--- config.mk ---
export PLATFORM = asap7
export DESIGN_NAME = dmem_arbiter
export DESIGN_NICKNAME = d
export VERILOG_FILES = /design/src/rtl/dmem_arbiter.sv
export SDC_FILE = /design/constraint.sdc
export NUM_CORES = 1
export LEC_CHECK = 0
export BUFFER_PORTS_ARGS = -buffer_cell BUFx2_ASAP7_75t_R
export CORE_AREA = 0.8 0.8 8.5 8.7
export CORNER = BC
export CTS_BUF_LIST = BUFx4_ASAP7_75t_R BUFx8_ASAP7_75t_R
export CTS_CLUSTER_SIZE = 40
export DETAILED_ROUTE_END_ITERATION = 8
export DIE_AREA = 0 0 9.3 9.5
export GPL_ROUTABILITY_DRIVEN = 0
export GPL_TIMING_DRIVEN = 0
export PLACE_DENSITY_LB_ADDON = 0.3
export SYNTH_ARGS = -nofsm -noshare
export SYNTH_HDL_FRONTEND = slang
export SYNTH_SLANG_ARGS = --single-unit
--- constraint.sdc ---
# times in ps, capacitances in fF
create_clock -name clk -period 420 [get_ports clk]
set_clock_uncertainty 20 [all_clocks]
set_input_delay 126 -clock clk [delete_from_list [all_inputs] [get_ports clk]]
set_output_delay 126 -clock clk [all_outputs]
set_load 1 [all_outputs]
--- src/rtl/dmem_arbiter.sv ---
// Data-memory port arbiter: the CPU has priority over the DMA/debug requester,
// and a starvation counter forces a single DMA slot once the DMA has lost
// STARVE_LIMIT cycles in a row.
module dmem_arbiter #(
    parameter int unsigned ADDR_W       = 12,
    parameter int unsigned DATA_W       = 8,
    parameter int unsigned STARVE_LIMIT = 4
) (
    input  logic              clk,
    input  logic              reset,
    input  logic              cpu_mem_en,
    input  logic              cpu_mem_rd,
    input  logic              cpu_mem_wr,
    input  logic [ADDR_W-1:0] cpu_mem_addr,
    input  logic [DATA_W-1:0] cpu_mem_wdata,
    output logic [DATA_W-1:0] cpu_mem_rdata,
    output logic              cpu_stall,
    input  logic              dma_req,
    input  logic              dma_we,
    input  logic [ADDR_W-1:0] dma_addr,
    input  logic [DATA_W-1:0] dma_wdata,
    output logic              dma_gnt,
    output logic [DATA_W-1:0] dma_rdata,
    output logic              dma_rvld,
    output logic              mem_en,
    output logic              mem_rd,
    output logic              mem_wr,
    output logic [ADDR_W-1:0] mem_addr,
    output logic [DATA_W-1:0] mem_wdata,
    input  logic [DATA_W-1:0] mem_rdata
);

    localparam int unsigned CW = $clog2(STARVE_LIMIT + 1);
    localparam logic [CW-1:0] CntMax    = CW'(STARVE_LIMIT);
    localparam logic [CW-1:0] CntPreMax = CW'(STARVE_LIMIT - 1);

    typedef enum logic [0:0] {ArbCpu, ArbForce} arb_state_e;

    arb_state_e    state_q, state_d;
    logic [CW-1:0] starve_cnt_q, starve_cnt_d;
    logic          cpu_own, dma_own, starve_inc;

    // Decide ownership this cycle; everything is gated off while reset is high.
    always_comb begin
        cpu_own   = 1'b0;
        dma_own   = 1'b0;
        cpu_stall = 1'b0;
        if (!reset) begin
            unique case (state_q)
                ArbCpu: begin
                    if (cpu_mem_en)   cpu_own = 1'b1;
                    else if (dma_req) dma_own = 1'b1;
                end
                ArbForce: begin
                    // A dropped dma_req here leaves the port idle rather than handing it back.
                    dma_own   = dma_req;
                    cpu_stall = cpu_mem_en;
                end
            endcase
        end
    end

    // Drive the memory port from whichever side owns it.
    always_comb begin
        mem_en        = 1'b0;
        mem_rd        = 1'b0;
        mem_wr        = 1'b0;
        mem_addr      = '0;
        mem_wdata     = '0;
        cpu_mem_rdata = '0;
        dma_gnt       = dma_own;
        if (cpu_own) begin
            mem_en    = 1'b1;
            mem_rd    = cpu_mem_rd;
            mem_wr    = cpu_mem_wr;
            mem_addr  = cpu_mem_addr;
            mem_wdata = cpu_mem_wdata;
            if (cpu_mem_rd) cpu_mem_rdata = mem_rdata;
        end else if (dma_own) begin
            mem_en    = 1'b1;
            mem_rd    = ~dma_we;
            mem_wr    = dma_we;
            mem_addr  = dma_addr;
            mem_wdata = dma_wdata;
        end
    end

    // Starvation counter and next arbitration state.
    always_comb begin
        starve_inc   = dma_req & ~dma_gnt;
        starve_cnt_d = '0;
        state_d      = ArbCpu;
        if (starve_inc) begin
            starve_cnt_d = (starve_cnt_q == CntMax) ? CntMax : starve_cnt_q + CW'(1);
            if (starve_cnt_q == CntPreMax) state_d = ArbForce;
        end
    end

    // Arbitration state, starvation count and registered DMA read return.
    always_ff @(posedge clk or posedge reset) begin
        if (reset) begin
            state_q      <= ArbCpu;
            starve_cnt_q <= '0;
            dma_rdata    <= '0;
            dma_rvld     <= 1'b0;
        end else begin
            state_q      <= state_d;
            starve_cnt_q <= starve_cnt_d;
            dma_rvld     <= dma_gnt & ~dma_we;
            if (dma_gnt && !dma_we) dma_rdata <= mem_rdata;
        end
    end

endmodule

==> run metrics, run 1 <==
result of the run finished, final reports clean; Cell Rows 29; Initial Util 23.7%; Max-slew headroom approximately nine tenths; Min Hold Slack approximately 27 ps; worst min-delay path category register to register; P_leak 12.4 nW; post-route setup TNS 0 ps; RSZ-0062 raised after global routing no; Via density 5.59; WL/cell 1.64 µm; Worst Path Required between 200 and 300 ps; # setup viols final 0; number of global-route vias before repair around 1,400; die width approximately 9.3 µm; wire length on M2 around 150 µm; largest net degree at the start of global routing 19; Skew-Pair Late Insertion Delay about 36 ps; Clock Power Share between 20% and 30%; clock slew at reported path FFs 13 ps; Mapped Cells slightly below 100; Max Clock Freq 2.64 GHz; Netlist cell types 23; CTS tree done; CTS root buffer BUFx4; vias post-DR 1,481; CTS Buf Count 3; post-CTS setup buffer count 0; first-pass GRT wire length 672 µm; dpl hpwl 364 µm; count of inserted antenna diode cells 0; final wirelength 435 µm; DR DRC count 0; Async SR Flop Fraction 100%; average size of a mapped cell 0.145 µm²; iteration count of the initial detailed-routing pass 2; crit path max fanout 18; Die ar. 88.4 µm²; Hold Vio Cnt, Final 0; ANT nets after route 0; Slew @ Worst Pin 35.0 ps; PortBufs 93; M3 wire len 196 µm; I/O pin count 97; post-CTS sizing 0; # placed instances 261; post-layout min period 379 ps; sequential group share of total power 32.9%; crit end category primary output; final cell count without fillers 265; pwr dens 6320 mW/mm²; Internal Power 0.106 mW; maximum clock path buffer count 2; final worst-path cycle share 90.2%; gr ovfl total 0; clock sink total 13; Yosys reg bits 13; switch share slightly below 30%; register area share after synthesis 34.6%; CTS H-Tree Depth 1; cell area after synthesis 14.2 µm²; Final Max Slew Viols 0; CP Launch Type input port; max-cap viol count 0; 1st-iter DRT viols 35; share of layout cells above drive strength 1 71.5%; Total GRT Usage under 10%; Arr. time, crit path 233 ps; Final nets between 200 and 300; peak supply drop 0.00146 V; Synth Flop Type DFFASRHQNx1; M4 routed WL 42 µm; Ys Warns 1; Core Footprint 60.0 µm²; critical path class input port to primary output; PnR Total Power about 0.15 mW; area delta synth->final 66.1%; cts hold-fix bufs 0; overall die height 9.50 µm; Switch Pwr 0.0436 mW; Logic pwr share between 40% and 50%
==> flip-flops by register name, indices dropped and copies added, names as in the netlist <==
signal and count:
dma_rdata 8, starve_cnt_q 3, dma_rvld 1, state_q 1
==> cells by family (layout without fill, tap and decap cells) <==
kind of cell           Yosys count  after routing  share of synthesized area [%]
AO/OA/AOI/OAI                   33             33                           29.5
flip-flops                      13             13                           34.6
XOR/XNOR                         2              2                           2.25
buffers and inverters           23            120                           13.1
AND/OR/NAND/NOR                 26             26                           20.2
other                            1             13                          0.307
==> worst max-delay path, stage by stage <==
cell    delay [ps]
BUFx6f          14
INVx8           11
AND3x4          25
BUFx6f          16
AND3x2          20
BUFx2           14
==> layout by cell type (no fill, tap or decap), types with 3 or more instances in the layout <==
master and instances:
AND2x2 3, AND3x2 8, AO22x1 5, AO22x2 16
BUFx2 94, BUFx4 4, BUFx6f 6, DFFASRHQNx1 13
INVx1 13, OA21x2 9, OR5x1 8, TIEHIx1 13
==> power by group through the flow <==
stage	Combinational [mW]	Sequential (mW)	Clock [mW]
final	0.0619	0.0492	0.0382
after floorplan	0.0340	0.0498	0
after detailed placement	0.0622	0.0501	0
after global placement	0.0621	0.0500	0
after global routing	0.0649	0.0495	0.0402
after CTS	0.0624	0.0492	0.0387
==> stage by stage <==
step                      setup slack (ps)  util [%]  cell area, µm²
after detailed placement              43.6      38.7            23.2
after global routing                  37.0      39.4            23.6
after CTS                             43.4      39.4            23.6
after floorplan                       64.1         -            14.8
final                                 41.1      39.4            23.6
after global placement                43.9      38.7            23.2
==> area by class of cell <==
| cell class | count | area (µm²) |
|---|---|---|
| flip-flops and latches | 13 | 4.93 |
| tie cells | 13 | 0.569 |
| repair buffers | 93 | 6.78 |
| clock buffers | 4 | 0.408 |
| inverters | 14 | 0.714 |
| well taps | 58 | 1.69 |
| fillers | 321 | 36.4 |
| multi-input cells | 61 | 7.39 |
| plain buffers | 9 | 1.15 |
==> metal layers <==
| layer | global-route usage, % | vias to the layer above | share of wire [%] |
|---|---|---|---|
| M6 | 0 | 0 | 0 |
| M3 | 11.5 | 113 | 45 |
| M1 | - | 567 | - |
| M2 | 11.8 | 736 | 35 |
| M7 | 0 | - | 0 |
| M4 | 2.48 | 65 | 9.7 |
| M5 | 3.03 | 0 | 9.7 |
==> synth_stat cells, types with 2 or more instances <==
cell type	count	area (µm²)
AO22x2	16	2.33
AND2x2	3	0.262
AND3x2	8	0.816
AND3x4	2	0.408
AND3x1	2	0.175
INVx1	13	0.569
BUFx6f	6	0.875
OR5x1	8	0.933
OA21x2	9	0.919
AO21x1	2	0.175
DFFASRHQNx1	13	4.93
AO22x1	5	0.656
==> final timing paths <==
check	start	endpoint	slack, ps	cells past startpoint
min	starve_cnt_q[2]$_DFF_PP0_	state_q$_DFF_PP0_	27	1
min in group asynchronous	reset	dma_rdata[2]$_DFFE_PP0P_	70	2
max reg2reg	state_q$_DFF_PP0_	dma_rdata[2]$_DFFE_PP0P_	259	4
max	reset	cpu_mem_rdata[7]	41	6
min reg2reg	starve_cnt_q[2]$_DFF_PP0_	state_q$_DFF_PP0_	27	1
max in group asynchronous	reset	dma_rdata[6]$_DFFE_PP0P_	294	2
(Power assumes the default switching activity.)
==> run 2: changes to the inputs <==
==> constraint.sdc (replaced) <==
# times in ps, capacitances in fF
create_clock -name clk -period 420 [get_ports clk]
set_clock_uncertainty 20 [all_clocks]
set_input_delay 21 -clock clk [delete_from_list [all_inputs] [get_ports clk]]
set_output_delay 21 -clock clk [all_outputs]
set_load 1 [all_outputs]
==> run 2 against run 1 <==
  * Combinational power increased by 2%
  * Global-route usage up 0.074 points
  * Critical path depth down 1
  * Routed wire length rose by 0.92%
  * Critical path type is now register to primary output
==> run metrics, run 2 (synthesized netlist as in run 1, its figures left out) <==
result of the run finished, final reports clean; vias post-DR 1,489 (+0.54%); Cell Rows 29 (unchanged); Post-DP Area 23.2 µm² (unchanged); Skew-Pair Late Insertion Delay 36 ps (about the same); crit end category primary output; post-CTS setup buffer count 0 (unchanged); most common cell after layout, fill and taps aside BUFx2; RSZ-0062 raised after global routing no; I/O pin count 97 (unchanged); max-cap viol count 0 (unchanged); Initial Util 23.7% (unchanged); final cell count without fillers 271 (+2.3%); die width 9.30 µm (unchanged); CP Launch Type register; post-route cell area 24.1 µm² (+1.9%); DR DRC count 0 (unchanged); critical path class register to primary output; most frequent cells in the layout 100 x BUFx2, 16 x AO22x2, 13 x INVx1, 13 x DFFASRHQNx1, 13 x TIEHIx1; maximum clock path buffer count 2 (unchanged); Worst Path Required 379 ps (+105 ps); overall die height 9.50 µm (unchanged); Final Max Slew Viols 0 (unchanged); WL/cell 1.62 µm (-1.3%); Final nets 269 (+2.3%); Arr. time, crit path 178 ps (-55 ps); pwr dens 6250 mW/mm² (-1.1%); peak supply drop 0.00147 V (+0.53%); worst min-delay path category input port to register; Die ar. 88.4 µm² (unchanged); Min Hold Slack 0.542 ps (-26.0 ps); dpl hpwl 364 µm (unchanged); # setup viols final 0 (unchanged); gr ovfl total 0 (unchanged); CTS root buffer BUFx4; Top reg by flops dma_rdata; Via density 5.49 (-1.7%); iteration count of the initial detailed-routing pass 2 (unchanged); final wirelength 439 µm (+0.92%); Total GRT Usage 5.96% (+0.074 points); largest net degree at the start of global routing 14 (-5); share of layout cells above drive strength 1 72.3% (+0.80 points); Final WS setup 201 ps (+160 ps); post-route setup TNS 0 ps (unchanged); number of global-route vias before repair 1,463 (+1.3%); 1st-iter DRT viols 28 (-20%); post-layout min period 219 ps (-160 ps); M3 wire len 200 µm (+2.0%); max reg flops 8 (unchanged); PnR Total Power 0.150 mW (+0.76%); first-pass GRT wire length 679 µm (+1.0%); area delta synth->final 69.2%; post-placement worst setup slack 241 ps (+197 ps); wire length on M2 156 µm (+2.0%); Max Clock Freq 4.56 GHz (+73%); ANT nets after route 0 (unchanged); crit path max fanout 10 (-8); final worst-path cycle share 52.2% (-38 points); # placed instances 261 (unchanged); CTS Buf Count 3 (unchanged); Core Footprint 60.0 µm² (unchanged); count of inserted antenna diode cells 0 (unchanged); Top Registers dma_rdata x8, starve_cnt_q x3; P_leak 12.7 nW (+2.1%); CTS tree done; CTS H-Tree Depth 1 (unchanged); clock sink total 13 (unchanged); M4 routed WL 39 µm (-7.1%); Slew @ Worst Pin 42.7 ps (+7.77 ps); final core utilization 40.1% (+0.73 points); PortBufs 93 (unchanged); Hold Vio Cnt, Final 0 (unchanged); Max-slew headroom 86.6% (-2.4 points); clock slew at reported path FFs 13 ps (about the same)
[run 2: changes by cell type in the layout (fill, tap and decap cells not counted)]
cell	before	now
BUFx2	94	100
[run 2: final timing paths]
kind,from,end,slack (ps),depth (start not counted)
worst max-delay path,state_q$_DFF_PP0_,mem_wdata[2],201,5
worst min-delay path,mem_rdata[7],dma_rdata[7]$_DFFE_PP0P_,0.5,3
worst max register to register,state_q$_DFF_PP0_,dma_rdata[4]$_DFFE_PP0P_,258,4
worst min register to register,starve_cnt_q[2]$_DFF_PP0_,state_q$_DFF_PP0_,27,1
max in group asynchronous,reset,dma_rvld$_DFF_PP0_,346,5
min in group asynchronous,reset,dma_rdata[7]$_DFFE_PP0P_,19,5
[run 2: layout make-up]
| type | instances | area (µm²) |
|---|---|---|
| inverter | 14 | 0.714 |
| multi-input combinational | 61 | 7.39 |
| clock buffer | 4 | 0.408 |
| sequential | 13 | 4.93 |
| tie | 13 | 0.569 |
| tap | 58 | 1.69 |
| buffer | 9 | 1.15 |
| timing repair buffer | 99 | 7.22 |
| fill | 324 | 36.0 |
[run 2: what timing repair did]
item | CTS | global route
resized for setup | 0 | 0
hold buffers | 4 | 2
endpoints found under the hold margin | 17 | 2
[run 2: power breakdown]
part	switching, mW	total, mW	internal [mW]	leakage, nW
Clock	0.0154	0.0381	0.0227	0.304
Combinational	0.0258	0.0632	0.0374	10.9
Sequential	0.00261	0.0492	0.0466	1.49
[run 2: worst max-delay path, stage by stage, from the launching register on]
cell and delay [ps]:
DFFASRHQNx1 52, NAND2x1 17, AND3x4 24, BUFx6f 16
AO22x1 18, BUFx2 14
[run 2: routing by layer]
metal / track usage [%] / share of wire [%] / up-vias
M2: 12.1 / 36 / 736
M4: 2.39 / 8.9 / 65
M7: 0 / 0 / -
M3: 11.7 / 46 / 109
M6: 0 / 0 / 0
M5: 3.03 / 9.6 / 0
M1: - / - / 579
==> run 3: changes to the inputs <==
Clock period 420 ps to 220 ps, I/O delays scaled along.
==> run 3 against run 2 <==
  * Flip-flop and latch count unchanged
  * Clock power up 91%
  * Die area unchanged
  * Sequential share of layout area down 0.54 points
  * Worst hold slack better by 1.7 ps
  * Global-route usage up 0.14 points
  * Critical endpoint unchanged
  * Sequential power up 91%
  * First-iteration DRC count down 29%
  * Largest power group unchanged
  * Highest routed layer unchanged
  * Register-to-register slack worse by 200 ps
  * Clock-buffer cell count unchanged
  * Power up 93%
  * Non-clock buffer count up 9
==> run metrics, run 3 (synthesized netlist as in run 1, its figures left out) <==
result of the run finished, final reports clean; WL/cell 1.60 µm (-1.2%); Hold Vio Cnt, Final 0 (unchanged); most frequent cells in the layout 109 x BUFx2, 16 x AO22x2, 13 x INVx1, 13 x DFFASRHQNx1, 13 x TIEHIx1; post-layout min period around 210 ps; Top Registers dma_rdata x8, starve_cnt_q x3; gr ovfl total 0 (unchanged); Worst Hold Depth 4 (+1); Hold EP dma_rdata[1]$_DFFE_PP0P_; r2r endpoint dma_rdata[4]$_DFFE_PP0P_; final wirelength 448 µm (+2.1%); most common cell after layout, fill and taps aside BUFx2; crit path max fanout 10 (unchanged); reg-to-reg startpoint state_q$_DFF_PP0_; Total GRT Usage 6.10% (+0.14 points); dpl hpwl 364 µm (unchanged); RSZ-0062 raised after global routing no; ANT nets after route 0 (unchanged); share of layout cells above drive strength 1 73.4% (+1.1 points); Hold Crit Start mem_rdata[1]; post-route setup TNS 0 ps (unchanged); max reg flops 8 (unchanged); post-CTS setup buffer count 0 (unchanged); crit end category primary output; Final nets 278 (+3.3%); Min Hold Slack 2.26 ps (+1.72 ps); pwr dens 11,800 mW/mm² (+88%); overall die height 9.50 µm (unchanged); clock slew at reported path FFs 13 ps (about the same); Core Footprint 60.0 µm² (unchanged); Max-slew headroom 86.7% (about the same); final worst-path cycle share 95.1%; I/O pin count 97 (unchanged); R2R Setup Slk 59 ps (-199 ps); P_leak 13.1 nW (+3.2%); area delta synth->final 73.8%; clock sink total 13 (unchanged); PortBufs 93 (unchanged); largest net degree at the start of global routing 14 (unchanged); Final Max Slew Viols 0 (unchanged); iteration count of the initial detailed-routing pass 2 (unchanged); cts hold-fix bufs 15 (+11); post-route cell area 24.7 µm² (+2.7%); peak supply drop 0.00298 V (+100%); critical path class register to primary output; Max Clock Freq 4.78 GHz; number of global-route vias before repair 1,528 (+4.4%); worst min-delay path category input port to register; post-CTS sizing 0 (unchanged); max-cap viol count 0 (unchanged); # setup viols final 0 (unchanged); Initial Util 23.7% (unchanged); Cell Rows 29 (unchanged); PnR Total Power 0.291 mW (+93%); Skew-Pair Late Insertion Delay 36 ps (about the same); Via density 5.46 (-0.55%); reg2reg path depth 4 (unchanged); CP Launch Type register; count of inserted antenna diode cells 0 (unchanged); vias post-DR 1,530 (+2.8%); first-pass GRT wire length 698 µm (+2.8%); Worst Path Required 189 ps (-190 ps); Slew @ Worst Pin 42.7 ps (-0.0528 ps); CTS root buffer BUFx4; Post-DP Area 23.2 µm² (unchanged); CTS H-Tree Depth 1 (unchanged); CTS tree done; Die ar. 88.4 µm² (unchanged); Top reg by flops dma_rdata; maximum clock path buffer count 2 (unchanged); 1st-iter DRT viols 20 (-29%); die width 9.30 µm (unchanged); CTS Buf Count 3 (unchanged); DR DRC count 0 (unchanged); Arr. time, crit path 178 ps (about the same)
==> run 3: cell types whose count changed in the layout (fill, tap and decap cells not counted), sizes merged <==
cell,delta
BUF,+9
==> run 3: final cells by class <==
| cell class | instances | area, µm² |
|---|---|---|
| well taps | 58 | 1.69 |
| flip-flops and latches | 13 | 4.93 |
| inverters | 14 | 0.714 |
| fillers | 325 | 35.3 |
| tie cells | 13 | 0.569 |
| clock buffers | 4 | 0.408 |
| multi-input cells | 61 | 7.39 |
| plain buffers | 9 | 1.15 |
| repair buffers | 108 | 7.87 |
==> run 3: metal layers <==
layer	vias up	wire [µm]	global-route usage [%]
M6	0	0	0
M1	597	-	-
M7	-	0	0
M5	0	41	3.03
M4	63	39	2.16
M2	755	159	12.5
M3	115	207	12.1
==> run 3: worst max-delay path by stage <==
stage,startpoint,to,slack (ps),cells past startpoint
6_report,state_q$_DFF_PP0_,mem_wdata[2],11,5
5_1_grt,state_q$_DFF_PP0_,mem_wdata[7],3,5
4_1_cts,state_q$_DFF_PP0_,mem_wdata[2],11,5
3_5_place_dp,state_q$_DFF_PP0_,mem_wdata[2],51,5
3_3_place_gp,state_q$_DFF_PP0_,mem_wdata[2],50,5
2_1_floorplan,state_q$_DFF_PP0_,dma_rdata[0]$_DFFE_PP0P_,66,4
==> run 3: critical path, cell delays in order (launching register included) <==
cell	delay [ps]
DFFASRHQNx1	52
NAND2x1	17
AND3x4	24
BUFx6f	16
AO22x1	18
BUFx2	14
==> run 3: per-stage QoR <==
step           util, %  setup slack [ps]  cells
5_1_grt           41.2              2.92    280
4_1_cts           41.2              10.5    280
3_5_place_dp      38.7              50.8    261
2_1_floorplan        -              66.3    110
3_3_place_gp      38.7              50.4    261
6_report          41.2              10.8    280
==> run 3: power by group <==
part / internal, mW / switching, mW / total (mW)
registers: 0.0889 / 0.00498 / 0.0939
logic: 0.0739 / 0.0502 / 0.124
clock network: 0.0433 / 0.0297 / 0.0729
total: 0.206 / 0.0849 / 0.291
